[src/rtl/bunch_marker_trigger_generator_pkg.sv]
// bunch_marker_trigger_generator_pkg: default geometry constants and shared helpers
package bunch_marker_trigger_generator_pkg;
  localparam int DEF_ORBIT_CLOCKS = 1280;
  localparam int DEF_FRAME_DEPTH = 9;
  localparam int DEF_NUM_MARKERS = 4;
  localparam int DEF_POSITION_WIDTH = 11;
  localparam int DEF_PRESCALE_LOG2_WIDTH = 5;
  localparam int DEF_REVO_LOCK_COUNT = 3;
  function automatic logic [31:0] sat_inc32(input logic [31:0] v);
    return (&v) ? v : v + 32'd1;
  endfunction
endpackage

[src/rtl/bunch_marker_trigger_generator_if.sv]
// bunch_marker_trigger_generator_if: revo, configuration and marker/orbit status bundle
interface bunch_marker_trigger_generator_if
  import bunch_marker_trigger_generator_pkg::*;
#(
  parameter int FRAME_DEPTH = DEF_FRAME_DEPTH,
  parameter int NUM_MARKERS = DEF_NUM_MARKERS,
  parameter int POSITION_WIDTH = DEF_POSITION_WIDTH,
  parameter int PRESCALE_LOG2_WIDTH = DEF_PRESCALE_LOG2_WIDTH
);
  logic revo;
  logic trigger_enabled;
  logic [PRESCALE_LOG2_WIDTH-1:0] prescale_log2;
  logic [NUM_MARKERS*POSITION_WIDTH-1:0] marker_position;
  logic [NUM_MARKERS*FRAME_DEPTH-1:0] marker_frame_mask;
  logic trigger;
  logic [NUM_MARKERS-1:0] trigger_marker_id;
  logic frame;
  logic frame_start;
  logic locked;
  logic revo_error;
  logic [31:0] trigger_count;
  modport master (
    output revo, trigger_enabled, prescale_log2, marker_position, marker_frame_mask,
    input trigger, trigger_marker_id, frame, frame_start, locked, revo_error, trigger_count
  );
  modport slave (
    input revo, trigger_enabled, prescale_log2, marker_position, marker_frame_mask,
    output trigger, trigger_marker_id, frame, frame_start, locked, revo_error, trigger_count
  );
endinterface

[src/rtl/bunch_marker_trigger_generator_revo_phase_detector.sv]
// bunch_marker_trigger_generator_revo_phase_detector: revo sync, edge detect, lock and timeout tracking
module bunch_marker_trigger_generator_revo_phase_detector
  import bunch_marker_trigger_generator_pkg::*;
#(
  parameter int ORBIT_CLOCKS = DEF_ORBIT_CLOCKS,
  parameter int REVO_LOCK_COUNT = DEF_REVO_LOCK_COUNT
) (
  input  logic clock_i,
  input  logic reset_i,
  input  logic revo_i,
  input  logic last_i,
  output logic locked_o,
  output logic realign_o,
  output logic revo_error_o
);
  localparam int LCW = $clog2(REVO_LOCK_COUNT + 1);
  localparam int TW = $clog2(2 * ORBIT_CLOCKS);
  localparam logic [TW-1:0] TMAX = TW'(2 * ORBIT_CLOCKS - 1);
  logic [2:0] sync_q;
  logic [LCW-1:0] lock_cnt_q;
  logic [TW-1:0] tmo_q;
  logic locked_q, revo_error_q, rise, timeout;
  always_comb begin
    rise = sync_q[1] & ~sync_q[2];
    realign_o = rise & (~last_i | (~locked_q & (lock_cnt_q == '0)));
    timeout = locked_q & ~rise & (tmo_q == TMAX);
  end
  always_ff @(posedge clock_i) begin
    if (reset_i) begin
      sync_q <= '0;
      lock_cnt_q <= '0;
      tmo_q <= '0;
      locked_q <= 1'b0;
      revo_error_q <= 1'b0;
    end else begin
      sync_q <= {sync_q[1:0], revo_i};
      tmo_q <= rise ? '0 : (tmo_q == TMAX ? tmo_q : tmo_q + TW'(1));
      revo_error_q <= locked_q & ((rise & ~last_i) | timeout);
      if (realign_o) begin
        lock_cnt_q <= LCW'(1);
        locked_q <= 1'b0;
      end else if (timeout) begin
        lock_cnt_q <= '0;
        locked_q <= 1'b0;
      end else if (rise & ~locked_q) begin
        lock_cnt_q <= lock_cnt_q + LCW'(1);
        locked_q <= (lock_cnt_q + LCW'(1)) == LCW'(REVO_LOCK_COUNT);
      end
    end
  end
  assign locked_o = locked_q;
  assign revo_error_o = revo_error_q;
endmodule

[src/rtl/bunch_marker_trigger_generator.sv]
// bunch_marker_trigger_generator: orbit/frame tracking with prescaled, frame-shadowed bunch-marker triggers
module bunch_marker_trigger_generator
  import bunch_marker_trigger_generator_pkg::*;
#(
  parameter int ORBIT_CLOCKS = DEF_ORBIT_CLOCKS,
  parameter int FRAME_DEPTH = DEF_FRAME_DEPTH,
  parameter int NUM_MARKERS = DEF_NUM_MARKERS,
  parameter int POSITION_WIDTH = DEF_POSITION_WIDTH,
  parameter int PRESCALE_LOG2_WIDTH = DEF_PRESCALE_LOG2_WIDTH,
  parameter int REVO_LOCK_COUNT = DEF_REVO_LOCK_COUNT
) (
  input logic clock_i,
  input logic reset_i,
  bunch_marker_trigger_generator_if.slave bus
);
  localparam int CW = $clog2(ORBIT_CLOCKS);
  localparam int PCW = (1 << PRESCALE_LOG2_WIDTH) + 1;
  localparam int FD = FRAME_DEPTH;
  localparam int PW = POSITION_WIDTH;
  localparam logic [FD-1:0] TOKEN_RST = FD'(1) << (FD - 1);
  logic [CW-1:0] cnt_q;
  logic [FD-1:0] token_q;
  logic frame_q, frame_start_q, active_q, trigger_q;
  logic [NUM_MARKERS-1:0] id_q, hit;
  logic [PRESCALE_LOG2_WIDTH-1:0] ps_q;
  logic [NUM_MARKERS*PW-1:0] pos_q;
  logic [NUM_MARKERS*FD-1:0] mask_q;
  logic [PCW-1:0] pcnt_q;
  logic [31:0] tcount_q;
  logic last, boundary, prescale_hit, locked, realign, revo_error;
  bunch_marker_trigger_generator_revo_phase_detector #(
    .ORBIT_CLOCKS(ORBIT_CLOCKS),
    .REVO_LOCK_COUNT(REVO_LOCK_COUNT)
  ) u_revo (
    .clock_i(clock_i),
    .reset_i(reset_i),
    .revo_i(bus.revo),
    .last_i(last),
    .locked_o(locked),
    .realign_o(realign),
    .revo_error_o(revo_error)
  );
  always_comb begin
    last = cnt_q == CW'(ORBIT_CLOCKS - 1);
    boundary = last & token_q[0];
    prescale_hit = pcnt_q >= (PCW'(1) << ps_q);
  end
  // positions beyond the orbit never equal the counter, so they are silently ignored
  always_comb begin
    hit = '0;
    for (int k = 0; k < NUM_MARKERS; k++)
      hit[k] = active_q & locked & (pos_q[k*PW +: PW] == PW'(cnt_q)) & (|(mask_q[k*FD +: FD] & token_q));
  end
  always_ff @(posedge clock_i) begin
    if (reset_i) begin
      cnt_q <= '0;
      token_q <= TOKEN_RST;
      frame_q <= 1'b0;
      frame_start_q <= 1'b0;
      active_q <= 1'b0;
      trigger_q <= 1'b0;
      id_q <= '0;
      ps_q <= '0;
      pos_q <= '0;
      mask_q <= '0;
      pcnt_q <= PCW'(1);
      tcount_q <= '0;
    end else begin
      cnt_q <= (realign | last) ? '0 : cnt_q + CW'(1);
      token_q <= realign ? TOKEN_RST : last ? {token_q[0], token_q[FD-1:1]} : token_q;
      frame_q <= realign | last;
      frame_start_q <= token_q[FD-1];
      trigger_q <= |hit;
      id_q <= hit;
      tcount_q <= trigger_q ? sat_inc32(tcount_q) : tcount_q;
      if (boundary) begin
        ps_q <= bus.prescale_log2;
        pos_q <= bus.marker_position;
        mask_q <= bus.marker_frame_mask;
        if (bus.trigger_enabled) pcnt_q <= prescale_hit ? PCW'(1) : pcnt_q + PCW'(1);
      end
      active_q <= realign ? 1'b0 : boundary ? bus.trigger_enabled & prescale_hit : active_q;
    end
  end
  assign bus.trigger = trigger_q;
  assign bus.trigger_marker_id = id_q;
  assign bus.frame = frame_q;
  assign bus.frame_start = frame_start_q;
  assign bus.locked = locked;
  assign bus.revo_error = revo_error;
  assign bus.trigger_count = tcount_q;
endmodule
[src/flat_wrapper.sv]
// flat-port wrapper written by rule: the top's interface ports become plain ports
module bunch_marker_trigger_generator_flat import bunch_marker_trigger_generator_pkg::*;
#(
  parameter int ORBIT_CLOCKS = DEF_ORBIT_CLOCKS,
  parameter int FRAME_DEPTH = DEF_FRAME_DEPTH,
  parameter int NUM_MARKERS = DEF_NUM_MARKERS,
  parameter int POSITION_WIDTH = DEF_POSITION_WIDTH,
  parameter int PRESCALE_LOG2_WIDTH = DEF_PRESCALE_LOG2_WIDTH,
  parameter int REVO_LOCK_COUNT = DEF_REVO_LOCK_COUNT
)
  (clock_i, reset_i, bus_revo, bus_trigger_enabled, bus_prescale_log2, bus_marker_position, bus_marker_frame_mask, bus_trigger, bus_trigger_marker_id, bus_frame, bus_frame_start, bus_locked, bus_revo_error, bus_trigger_count);
  bunch_marker_trigger_generator_if #(.FRAME_DEPTH(FRAME_DEPTH), .NUM_MARKERS(NUM_MARKERS), .POSITION_WIDTH(POSITION_WIDTH), .PRESCALE_LOG2_WIDTH(PRESCALE_LOG2_WIDTH)) bus_i ();
  input logic clock_i;
  input logic reset_i;
  input wire logic [$bits(bus_i.revo)-1:0] bus_revo;
  input wire logic [$bits(bus_i.trigger_enabled)-1:0] bus_trigger_enabled;
  input wire logic [$bits(bus_i.prescale_log2)-1:0] bus_prescale_log2;
  input wire logic [$bits(bus_i.marker_position)-1:0] bus_marker_position;
  input wire logic [$bits(bus_i.marker_frame_mask)-1:0] bus_marker_frame_mask;
  output wire logic [$bits(bus_i.trigger)-1:0] bus_trigger;
  output wire logic [$bits(bus_i.trigger_marker_id)-1:0] bus_trigger_marker_id;
  output wire logic [$bits(bus_i.frame)-1:0] bus_frame;
  output wire logic [$bits(bus_i.frame_start)-1:0] bus_frame_start;
  output wire logic [$bits(bus_i.locked)-1:0] bus_locked;
  output wire logic [$bits(bus_i.revo_error)-1:0] bus_revo_error;
  output wire logic [$bits(bus_i.trigger_count)-1:0] bus_trigger_count;
  assign bus_i.revo = bus_revo;
  assign bus_i.trigger_enabled = bus_trigger_enabled;
  assign bus_i.prescale_log2 = bus_prescale_log2;
  assign bus_i.marker_position = bus_marker_position;
  assign bus_i.marker_frame_mask = bus_marker_frame_mask;
  assign bus_trigger = bus_i.trigger;
  assign bus_trigger_marker_id = bus_i.trigger_marker_id;
  assign bus_frame = bus_i.frame;
  assign bus_frame_start = bus_i.frame_start;
  assign bus_locked = bus_i.locked;
  assign bus_revo_error = bus_i.revo_error;
  assign bus_trigger_count = bus_i.trigger_count;
  bunch_marker_trigger_generator #(.ORBIT_CLOCKS(ORBIT_CLOCKS), .FRAME_DEPTH(FRAME_DEPTH), .NUM_MARKERS(NUM_MARKERS), .POSITION_WIDTH(POSITION_WIDTH), .PRESCALE_LOG2_WIDTH(PRESCALE_LOG2_WIDTH), .REVO_LOCK_COUNT(REVO_LOCK_COUNT)) u_core (.clock_i(clock_i), .reset_i(reset_i), .bus(bus_i));
endmodule
[config.mk]
export PLATFORM = asap7
export DESIGN_NAME = bunch_marker_trigger_generator_flat
export DESIGN_NICKNAME = d
export VERILOG_FILES = /design/src/rtl/bunch_marker_trigger_generator_pkg.sv /design/src/rtl/bunch_marker_trigger_generator_if.sv /design/src/rtl/bunch_marker_trigger_generator_revo_phase_detector.sv /design/src/rtl/bunch_marker_trigger_generator.sv /design/src/flat_wrapper.sv
export SDC_FILE = /design/constraint.sdc
export NUM_CORES = 1
export LEC_CHECK = 0
export ABC_AREA = 0
export BUFFER_PORTS_ARGS = -buffer_cell BUFx2_ASAP7_75t_R
export CAP_MARGIN = 30
export CORE_ASPECT_RATIO = 2
export CORE_MARGIN = 1
export CORE_UTILIZATION = 64
export CORNER = TC
export DETAILED_ROUTE_END_ITERATION = 12
export GPL_ROUTABILITY_DRIVEN = 0
export GPL_TIMING_DRIVEN = 0
export PLACE_DENSITY = 0.88
export SYNTH_ARGS = -nofsm -noshare
export SYNTH_HDL_FRONTEND = slang
export SYNTH_SLANG_ARGS = --single-unit
[constraint.sdc]
# times in ps, capacitances in fF
create_clock -name clock_i -period 1300 [get_ports clock_i]
set_input_delay 65 -clock clock_i [delete_from_list [all_inputs] [get_ports clock_i]]
set_output_delay 65 -clock clock_i [all_outputs]
set_load 5 [all_outputs]
# Yosys cells after proc, flatten, opt, wreduce, memory -nomap -nowiden

Index checks and enable logic that the tools add are counted.

Flip-flop bits (word level): 197
Bits of input ports: 89
Output and inout port bits: 41
Logic and storage cells: 81

Add/sub/neg operators: 5
$lt $le $gt $ge: 1
Equal/unequal tests: 7
Shift operators: 1
Mux-type cells: 4
Bitwise logic cells: 31
Reduce and logical (&&, ||, !) cells: 14

Operator list:

| cell                                              | count |
|---|---|
| == test 11 bit                                    | 4 |
| AND 9 bit                                         | 4 |
| OR reduction 9 bit                                | 4 |
| adder 33 x 1 -> 33 bit (second input constant)    | 1 |
| greater-or-equal comparator 33 bit                | 1 |
| two-way mux 33 bit                                | 1 |
| << shifter 1 x 5 -> 33 bit (first input constant) | 1 |
| adder 32 x 1 -> 32 bit (second input constant)    | 1 |
| AND reduction 32 bit                              | 1 |
| AND 1 bit                                         | 19 |
| adder 12 x 1 -> 12 bit (second input constant)    | 1 |
| == test 12 bit (second input constant)            | 1 |
| adder 11 x 1 -> 11 bit (second input constant)    | 1 |
| == test 11 bit (second input constant)            | 1 |
| OR reduction 2 bit                                | 3 |
| inverter 1 bit                                    | 5 |
| AND reduction 2 bit                               | 2 |
| OR reduction 4 bit                                | 1 |
| two-way mux 1 bit                                 | 3 |
| bitwise OR 1 bit                                  | 3 |
| nonzero test 3 bit                                | 1 |
| OR reduction 3 bit                                | 1 |
| adder 2 x 1 -> 2 bit (second input constant)      | 1 |
| == test 2 bit (second input constant)             | 1 |
| zero test 2 bit                                   | 1 |

# Depth between registers and ports, before layout

Gate-level depths: netlist (run 1).

Word-level depth: 7
Depth in mapped cells: 12

# Cells and area by module

From an unflattened synthesis (run 1), not the netlist that was laid out.

Cell total of the unflattened synthesis: 1,117
Area total of the unflattened synthesis: 150.451 µm²

Modules (own cells, without submodules):

| module                                             | instances | cells an instance | area an instance (µm²) | sequential area each (µm²) |
|---|---|---|---|---|
| bunch_marker_trigger_generator                     | 1         | 1,020             | 137.577                | 51.613 |
| bunch_marker_trigger_generator_revo_phase_detector | 1         | 97                | 12.874                 | 5.540 |

# Worst setup path before layout (run 1)

Ideal clock, no wire load.

Path kind: flip-flop to flip-flop
Start point: register u_core.cnt_q[3]
End point: register u_core.pcnt_q[26]
Library setup time: 20.2 ps
Arrival time: 438.9 ps
Data required time: 1,279.8 ps
Setup slack: 840.9 ps
Stages on the path, launching flop included: 13
Buffers on the path: 4
Period minus slack after synthesis: 459.1 ps
Path through: DFFHQNx1 -> BUFx4f -> OR5x1 -> OR5x1 -> BUFx3 -> OR2x2 -> OR3x1 -> BUFx6f -> OR2x2 -> BUFx6f -> OR5x1 -> XOR2x2 -> AND3x2

Cells in the longest elaborated chain, start to end: 3

RTL lines:

| what                          | line                                 | source |
|---|---|---|
| start: declaration            | bunch_marker_trigger_generator.sv:21 | `logic [CW-1:0] cnt_q;` |
| start signal: assignment      | bunch_marker_trigger_generator.sv:69 | `cnt_q <= (realign \| last) ? '0 : cnt_q + CW'(1);` |
| == test 11 bit                | bunch_marker_trigger_generator.sv:44 | `last = cnt_q == CW'(ORBIT_CLOCKS - 1);` |
| AND 1 bit                     | bunch_marker_trigger_generator.sv:45 | `boundary = last & token_q[0];` |
| AND reduction 2 bit (no line) | --                                   |  |
| end signal: assignment        | bunch_marker_trigger_generator.sv:80 | `if (bus.trigger_enabled) pcnt_q <= prescale_hit ? PCW'(1) : pcnt_q + PCW'(1);` |
| end: declaration              | bunch_marker_trigger_generator.sv:28 | `logic [PCW-1:0] pcnt_q;` |

Every way passes these cells.
A chain may end at the register's enable or synchronous reset.

# Worst setup path after layout (run 1)

Start point: register u_core.cnt_q[1]
End point: register u_core.pcnt_q[26]

Same word-level chain as after synthesis.

==> results.cfg, run 1 <==
[cells_and_area]
area_delta_synth_final_pct = 13.67
nFillCells = 1097
nNetsFinal = 1308
stdcell_area_um2 = 164.8
diodes = 0
utilization = 0.7395
drive_gt1_frac = 0.4229

[clock_tree]
path_clk_slew_ps = 19
clock_latency_ps = 90
cts.repair.resized = 0
cts_buffers = 17
clock_path_buffers = 2
cts_setup_buffers = 0
cts_root_buf = BUFx4
cts_tree = done
hold_buffers = 1
cts_htree_levels = 4
clkSinkCount = 196

[logic_synthesis]
synth-main-ff-cell = DFFHQNx1
yosys-top-cells-count = 196 x DFFHQNx1, 124 x NAND2x1, 105 x OA211x2, 80 x INVx1, 70 x BUFx2
syn-num-nets = 1160
synth_warnings = 1
synth.area.top_cells = DFFHQNx1 39%, OA211x2 8.4%, NAND2x1 7.5%
syn-cell-area_um2 = 145.0
synth_cell_type_count = 38
syn_inst = 1071
ys_seq_elements = 196
yosysTopAreaCell = DFFHQNx1
yosys.area.top_type_share = 0.3941
synthArstFlopShare = 0
synth.most_common_cell = DFFHQNx1
ys_seq_area_frac = 0.3941
syn-mean-instance-area_um2 = 0.1354

[pwr]
leakage_nw = 166.6
p_per_area_nw_per_um2 = 2052
ir_drop_mv = 1.530

[global_routing]
grt_usage = 0.1335
grt_max_degree = 18
grt_pass1_wl_um = 5016
grt_pass1_vias = 10260
overflow = 0

[critical_path]
critPathKind = reg -> reg
worstPathCellList = BUFx3, OR5x1, OR5x1, BUFx3, OR2x2, OR3x1, BUFx6f, OR2x2, BUFx6f, OR5x1, XOR2x2, AND3x2
slowest_stage = OR5x1
required_ps = 1376
critPathMaxStageDelay_ps = 62
cp.arrival_ps = 560
worst-path-buf-inv = 4
start_kind = flip-flop
regToRegSetupSlack_ps = 816
crit_fanout = 8
crit_path_frequent_cell = OR5x1
cpLargestDelayFamily = simple AND/OR/NAND/NOR gates
crit_path_end_kind = flip-flop

[flow_run]
drv_cap = 0

[timing]
layout_min_cycle_time_ps = 484.2
fmax_mhz = 2065
setup_ws_ps = 815.8
fin_tns_setup_ps = 0
fin_skew_ps = 7.454
finalHoldViolations = 0
final_max_slew_viol_count = 0
maxSlewHeadroom = 0.7381
rsz0062_at_grt = false
worstMarginPinSlew_ps = 83.82
finalSetupViolations = 0
post-route-period-util = 0.3724

[drt]
drt.antenna.violating_nets = 0
avgViaCountPerCell = 7.641
routed_wl_um = 3214
m2_length_um = 924
wl_m4_um = 274
drt_first_pass_iters = 4
wl_m3_um = 1847
drt_iter0_markers = 220
wire_per_inst_um = 2.316
vias = 10610
drcViolationCount = 0

[floorplan]
coreArea_um2 = 222.9
die_x_um = 12.64
start_util = 0.6506
fp-row-count = 78
die-area_um2 = 294.4
die_y_um = 23.29
boundaryPins = 130

[placed_design]
dp_slack_ps = 819.2
numPortBuffers = 128
dp_hpwl_um = 2501
place_area_um2 = 158.9

[min_path]
holdCritPathClass = in -> reg

[status]
outcome = finished, final reports clean
[per-layer routing]
layer | track usage | share of wire | vias to the layer above
M3 | 0.3248 | 0.57 | 670
M6 | 0 | 0 | 2
M1 | - | - | 4120
M2 | 0.2250 | 0.29 | 5652
M4 | 0.03288 | 0.085 | 160
M5 | 0.05875 | 0.052 | 2
M7 | 0 | 0 | -
[layout make-up]
| class | instances | area [µm²] | share of cell area |
|---|---|---|---|
| clock buffer | 22 | 4.447 | 0.02698 |
| timing repair buffer | 129 | 9.404 | 0.05705 |
| buffer | 78 | 5.978 | 0.03626 |
| clock inverter | 10 | 1.429 | 0.008668 |
| multi-input combinational | 717 | 78.38 | 0.4755 |
| tap | 156 | 4.549 | 0.02760 |
| inverter | 80 | 3.499 | 0.02123 |
| sequential | 196 | 57.15 | 0.3467 |
[power breakdown]
group / switching (mW) / internal (mW) / total (mW)
clock: 0.0695 / 0.0753 / 0.145
combinational: 0.00668 / 0.00712 / 0.0139
sequential: 0.000452 / 0.179 / 0.179
[metrics by stage]
step	total power, mW	std cells	hold slack (ps)
after floorplan	0.1937	1071	48.86
after global placement	0.1999	1355	54.41
after detailed placement	0.2000	1355	52.19
after CTS	0.3386	1388	3.081
after global routing	0.3438	1388	0.04094
final	0.3382	1388	5.512
[worst register-to-register path: cells and delay by family (launching register included)]
kind,cells,stage delay [ps]
simple gates,7,284
flops,1,50
buf+inv,4,99
xor+xnor,1,36
[flip-flops by register name, indices dropped and copies added, names as in the netlist, 2 cells and up]
name and count:
u_core.bus.trigger_count 32, u_core.bus.trigger_marker_id 4, u_core.cnt_q 11, u_core.mask_q 36, u_core.pcnt_q 32, u_core.pos_q 44, u_core.ps_q 5, u_core.token_q 9
u_core.u_revo.lock_cnt_q 2, u_core.u_revo.sync_q 3, u_core.u_revo.tmo_q 12
[layout by cell type, fill, tap and decap left out, drive strengths merged]
| cell type | synthesis | routed |
|---|---|---|
| NOR3 | 3 | 3 |
| OR4 | 34 | 34 |
| OR2 | 25 | 25 |
| NAND2 | 124 | 124 |
| INV | 80 | 88 |
| XNOR2 | 28 | 28 |
| AO221 | 6 | 6 |
| OA21 | 11 | 11 |
| AOI221 | 1 | 1 |
| AND4 | 34 | 34 |
| NOR2 | 27 | 27 |
| AO21 | 19 | 19 |
| OA222 | 6 | 6 |
| BUF | 78 | 229 |
| AOI211 | 5 | 5 |
| CKINVDC | 0 | 2 |
| OA211 | 105 | 105 |
| AO22 | 5 | 5 |
| XOR2 | 50 | 50 |
| AND3 | 69 | 69 |
| OAI21 | 21 | 21 |
| OR5 | 25 | 25 |
| AO222 | 4 | 4 |
| AOI21 | 1 | 1 |
| AND5 | 10 | 10 |
| OAI22 | 5 | 5 |
| OR3 | 43 | 43 |
| AND2 | 32 | 32 |
| MAJ | 2 | 2 |
| NAND3 | 1 | 1 |
| DFFHQN | 196 | 196 |
| OA31 | 4 | 4 |
| OA22 | 13 | 13 |
| AO32 | 4 | 4 |
[cells by family after synthesis]
| logic type | count (synthesis) | share of synthesized area |
|---|---|---|
| AO/OA/AOI/OAI | 210 | 0.1788 |
| XOR/XNOR | 78 | 0.08627 |
| flip-flops | 196 | 0.3941 |
| buffers and inverters | 158 | 0.06535 |
| adder cells (fa/ha/maj) | 2 | 0.001810 |
| AND/OR/NAND/NOR | 427 | 0.2737 |
[worst paths after layout]
kind,end,from,depth (start not counted)
max,u_core.pcnt_q[26],u_core.cnt_q[1],12
min,u_core.pos_q[3],bus_marker_position[3],2
max reg2reg,u_core.pcnt_q[26],u_core.cnt_q[1],12
min reg2reg,u_core.u_revo.sync_q[1],u_core.u_revo.sync_q[0],1
No activity file was read; power rests on OpenSTA's default activity.
==> inputs of run 2 (changes only) <==
Settings changed: ABC_AREA 0 to 1, CORE_UTILIZATION 64 to 54, PLACE_DENSITY 0.88 to 0.78.
Clock period 1300 ps to 445 ps, I/O delays scaled along.
==> run 2 against run 1 <==
Setup slack got worse by 810 ps. Clock skew grew 1.0 ps. Global-route usage fell by 0.97 points. First-iteration DRC count increased by 8.2%. Non-clock buffer count rose by 213. Hold slack got worse by 3.0 ps. Final area up 27%. Critical path depth is 4 higher. Synthesized cell count increased by 26%.
==> results.cfg, run 2 <==
[cells_and_area]
top_register = u_core.pos_q
utilization = 0.6768
top_regs = u_core.pos_q x44, u_core.mask_q x36
diodes = 0
area_delta_synth_final_pct = 23.55
stdcell_area_um2 = 209.7
mostFrequentLayoutCells = 387 x BUFx2, 195 x DFFHQNx1, 188 x INVx1
mostFrequentLayoutCell = BUFx2
nNetsFinal = 1811
largest_reg_flops = 44
final_cell_count_no_fill = 1919
drive_gt1_frac = 0.4582

[pwr]
p_per_area_nw_per_um2 = 5614
power_frac_seq = 0.448
ir_drop_mv = 3.850
p_clk_frac = 0.482
p_sw_uw = 255.4
comb_power_share = 0.069
intPower_uw = 921.7
p_sw_frac = 0.2170
leakage_nw = 217.0
power_mw = 1.177

[floorplan]
fp-row-count = 92
boundaryPins = 130
die_y_um = 27.07
coreArea_um2 = 309.9
start_util = 0.5478
die_x_um = 14.54
die-area_um2 = 393.5

[logic_synthesis]
synth_comb_area_leader = simple AND/OR/NAND/NOR gates
yosys.area.top_type_share = 0.3367
synth.area.top_cells = DFFHQNx1 34%, NAND2x1 7.9%, OA21x2 7.6%
synth_cell_type_count = 40
synthAdderAreaFrac = 0.0007731
yosysTopAreaCell = DFFHQNx1
synth.most_common_cell = DFFHQNx1
yosys-top-cells-count = 196 x DFFHQNx1, 189 x INVx1, 154 x NAND2x1, 134 x NOR2x1, 127 x OA21x2
synth_warnings = 1
synth-main-ff-cell = DFFHQNx1
ys_seq_elements = 196
syn-cell-area_um2 = 169.7
syn-mean-instance-area_um2 = 0.1259
synthXorXnorAreaFrac = 0.08255
syn-num-nets = 1437
synthArstFlopShare = 0
synth-compound-area-share = 0.1914
synth-simple-area-share = 0.3010
syn_inst = 1348
ys_seq_area_frac = 0.3367

[timing]
fmax_mhz = 2274
finalHoldViolations = 0
worstMarginPinSlew_ps = 97.46
fin_skew_ps = 8.461
post-route-period-util = 0.9882
final_max_slew_viol_count = 0
layout_min_cycle_time_ps = 439.8
finalSetupViolations = 0
maxSlewHeadroom = 0.6955
rsz0062_at_grt = true

[min_path]
hold_path_depth = 4
holdCritPathClass = in -> reg

[clock_tree]
cts_tree = done
clock_path_buffers = 2
cts_root_buf = BUFx8
cts_buffers = 17
cts_htree_levels = 4
clock_latency_ps = 82
path_clk_slew_ps = 15
clkSinkCount = 196

[drt]
wire_per_inst_um = 2.076
avgViaCountPerCell = 6.625
drt_first_pass_iters = 4
drt_iter0_markers = 238
drt.antenna.violating_nets = 0
vias = 12710
routed_wl_um = 3983
drcViolationCount = 0

[global_routing]
grt_max_degree = 17
grt_pass1_wl_um = 6107
grt_usage = 0.1237
overflow = 0
grt_pass1_vias = 12370

[placed_design]
place_area_um2 = 184.4
numPortBuffers = 128
dp_hpwl_um = 2976
placedCellCount = 1660

[critical_path]
r2r_cells = 16
start_kind = flip-flop
critPathKind = reg -> reg
crit_path_end_kind = flip-flop
crit_fanout = 7
regToRegSetupSlack_ps = 5
required_ps = 509
cp.arrival_ps = 503

[flow_run]
drv_cap = 0

[status]
outcome = finished, final reports clean
## run 2: metrics by stage
| step | setup TNS, ps | hold slack (ps) | worst slack (ps) |
|---|---|---|---|
| CTS | 0 | 0.5812 | 0.04508 |
| global route | -95.11 | 1.611 | -6.371 |
| floorplan | 0 | 29.29 | 41.51 |
| detailed placement | -244.9 | 46.44 | -16.90 |
| finish | 0 | 2.489 | 5.235 |
| global placement | -261.9 | 46.79 | -17.53 |
## run 2: area by class of cell
type | count | area (µm²)
sequential | 196 | 57.17
buffer | 65 | 6.051
timing repair buffer | 355 | 26.43
inverter | 197 | 8.792
clock buffer | 26 | 7.217
fill | 1487 | 100.2
multi-input combinational | 890 | 97.90
clock inverter | 6 | 0.7727
tap | 184 | 5.365
## run 2: per-layer routing
layer  share of wire  routed length, µm  GRT usage
M3              0.60               2387     0.3141
M6                 0                  0          0
M2              0.30               1179     0.2106
M4             0.066                262    0.02655
M7                 0                  0          0
M5             0.038                153    0.03590
## run 2: power by group through the flow
stage	Sequential [mW]	Clock (mW)	Combinational [mW]
CTS	0.528	0.568	0.0790
floorplan	0.544	0	0.0294
finish	0.528	0.568	0.0818
global route	0.527	0.584	0.0849
detailed placement	0.544	0	0.0488
global placement	0.544	0	0.0486
## run 2: critical path, cell delays in order, from the launching register on
cell	delay, ps
DFFHQNx1	53
BUFx6f	27
INVx5	15
NOR2x1	15
NAND3x1	37
NOR2x1	30
XOR2x2	34
NAND2x1	15
NOR2x1	15
NAND2x1	17
NOR2x1	18
NAND2x1	18
NAND2x1	15
OAI21x1	25
NAND2x2	28
BUFx12f	34
NOR2x2	11
## run 2: final timing paths
kind	start	to
worst max-delay path	u_core.ps_q[0]	u_core.pcnt_q[25]
worst max register to register	u_core.ps_q[0]	u_core.pcnt_q[25]
worst min register to register	u_core.u_revo.sync_q[0]	u_core.u_revo.sync_q[1]
worst min-delay path	bus_marker_position[33]	u_core.pos_q[33]
## run 2: cells by family (layout without fill, tap and decap cells)
family	Yosys count	count (layout)
XOR/XNOR	87	87
adder cells (fa/ha/maj)	1	1
flip-flops	196	196
AO/OA/AOI/OAI	298	298
AND/OR/NAND/NOR	504	504
buffers and inverters	262	649
## run 2: repair_timing
action,CTS,global route
hold buffers,207,2
endpoints found under the setup margin,20,87
pin swaps,1,12
endpoints found under the hold margin,87,2
gates resized for setup,1,8
cloned,0,2
setup buffers,4,12
==> inputs of run 3 (changes only) <==
Settings changed: BUFFER_PORTS_ARGS -buffer_cell BUFx2_ASAP7_75t_R to -buffer_cell BUFx4_ASAP7_75t_R.
==> run 3 against run 2 <==
The flow now finishes with violations (setup timing). Cell count decreased by 1.3%. Setup slack got worse by 5.7 ps. Critical path depth up 1. Routed wire length hardly changed. First-iteration DRC count shrank 11%. Total power rose by 0.65%. Flip-flop and latch count stayed put. Via count fell by 1.6%. Critical endpoint is now u_core.pcnt_q[30]. Clock skew shrank 0.19 ps. Register-to-register slack worse by 6 ps.
==> results.cfg, run 3 (same netlist as run 2, synthesis figures left out) <==
[pwr]
leakage_nw = 225.5
p_per_area_nw_per_um2 = 5586
ir_drop_mv = 3.672

[global_routing]
grtUsagem3 = 0.3124
grt_pass1_vias = 12250
grt_max_degree = 17
grt_usage = 0.1230
overflow = 0
grt.busiest_layer = M3
grt_pass1_wl_um = 6081
m4_usage = 0.02352
grt_util_m2 = 0.2112

[drt]
drt.antenna.violating_nets = 0
vias = 12520
drcViolationCount = 0
routed_wl_um = 3984
drt_first_pass_iters = 4
avgViaCountPerCell = 6.608
wl_m4_um = 255
m2_length_um = 1178
wire_per_inst_um = 2.103
drt_iter0_markers = 213
wl_m3_um = 2408

[cells_and_area]
stdcell_area_um2 = 212.1
largest_reg_flops = 44
mostFrequentLayoutCells = 224 x BUFx2, 195 x DFFHQNx1, 186 x INVx1
nNetsFinal = 1786
final_cell_count_no_fill = 1894
drive_gt1_frac = 0.4538
mostFrequentLayoutCell = BUFx2
top_regs = u_core.pos_q x44, u_core.mask_q x36
top_register = u_core.pos_q
utilization = 0.6846
area_delta_synth_final_pct = 24.98
diodes = 0
nFillCells = 1542

[floorplan]
die_y_um = 27.07
die-area_um2 = 393.5
boundaryPins = 130
coreArea_um2 = 309.9
start_util = 0.5478
die_x_um = 14.54
fp-row-count = 92

[clock_tree]
clkSinkCount = 196
clock_latency_ps = 83
cts_root_buf = BUFx8
cts_buffers = 17
cts_tree = done
path_clk_slew_ps = 16
cts_htree_levels = 4
clock_path_buffers = 2

[critical_path]
cp.arrival_ps = 518
crit_fanout = 5
cpLargestDelayFamily = simple AND/OR/NAND/NOR gates
crit_path_frequent_cell = NAND2x1
worst-path-buf-inv = 4
slowest_stage = DFFHQNx1
worstPathCellList = BUFx12, NAND2x2, NOR3x2, BUFx6f, BUFx3, NAND3x2, AND2x2, NAND2x1, NOR2x1, NAND2x1, NOR2x1, NAND2x1, NAND2x1, OAI21x1, NAND2x2, BUFx12f, NOR2x2
critPathMaxStageDelay_ps = 59
critPathKind = reg -> reg
required_ps = 518
start_kind = flip-flop
crit_path_end_kind = flip-flop

[status]
outcome = finished, violations left
violations = setup timing

[placed_design]
place_area_um2 = 188.2
dp_hpwl_um = 3021
numPortBuffers = 128
dp_slack_ps = -17.59
placedCellCount = 1660

[timing]
final_max_slew_viol_count = 0
holdWs_ps = 4.304
finalSetupViolations = 3
layout_min_cycle_time_ps = 445.4
fin_skew_ps = 8.274
rsz0062_at_grt = true
worstMarginPinSlew_ps = 107.2
post-route-period-util = 1.001
maxSlewHeadroom = 0.6649
finalHoldViolations = 0
fmax_mhz = 2245
setup_ws_ps = -0.4398

[flow_run]
drv_cap = 0

[min_path]
holdCritPathClass = in -> reg
[run 3: changes by cell type in the layout (fill, tap and decap cells not counted), sizes merged]
cell and change:
INV +1, CKINVDC -1, NAND2 +1, BUF -26
[run 3: worst paths after layout]
check	start	endpoint	slack, ps	depth (start not counted)
max	u_core.ps_q[1]	u_core.pcnt_q[30]	-0.4	17
min	bus_prescale_log2[2]	u_core.ps_q[2]	4	4
max reg2reg	u_core.ps_q[1]	u_core.pcnt_q[30]	-0.4	17
min reg2reg	u_core.u_revo.sync_q[0]	u_core.u_revo.sync_q[1]	51	1
[run 3: timing repair]
action / CTS / global route
gates cloned: 0 / 4
gates resized for setup: 2 / 14
hold buffers: 174 / 0
setup endpoints to repair: 20 / 85
setup buffers: 4 / 20
hold endpoints to repair: 87 / 0
pin swaps: 2 / 13
[run 3: per-layer routing]
layer,part of all wire,vias to the layer above
M5,0.036,0
M4,0.064,119
M6,0,0
M2,0.30,6811
M7,0,-
M3,0.60,538
M1,-,5047
[run 3: worst reg2reg max path, delay by kind of cell, from the launching register on]
family	cells	stage delay, ps
AOI/OAI and AO/OA	1	24
DFF	1	59
buffers and inverters	4	114
and+or+nand+nor	12	241
[run 3: per-stage QoR]
stage | power, mW | setup TNS, ps
finish | 1.185 | -0.8010
CTS | 1.185 | -3.857
floorplan | 0.5730 | 0
global route | 1.204 | -230.1
detailed placement | 0.6001 | -268.7
global placement | 0.5999 | -291.7
[run 3: report_power, final]
part | switching (mW) | total [mW] | leakage [nW] | internal (mW)
sequential | 0.00125 | 0.528 | 42.9 | 0.527
clock | 0.221 | 0.572 | 12.0 | 0.351
combinational | 0.0334 | 0.0847 | 170 | 0.0511
[run 3: final cells by class]
| type | count | area (µm²) | area share |
|---|---|---|---|
| repair buffers | 329 | 28.47 | 0.1342 |
| inverters | 197 | 8.821 | 0.04158 |
| well taps | 184 | 5.365 | 0.02529 |
| clock buffers | 26 | 7.275 | 0.03430 |
| flip-flops and latches | 196 | 57.17 | 0.2695 |
| plain buffers | 65 | 6.051 | 0.02852 |
| clock inverters | 6 | 0.5832 | 0.002749 |
| multi-input cells | 891 | 98.39 | 0.4638 |
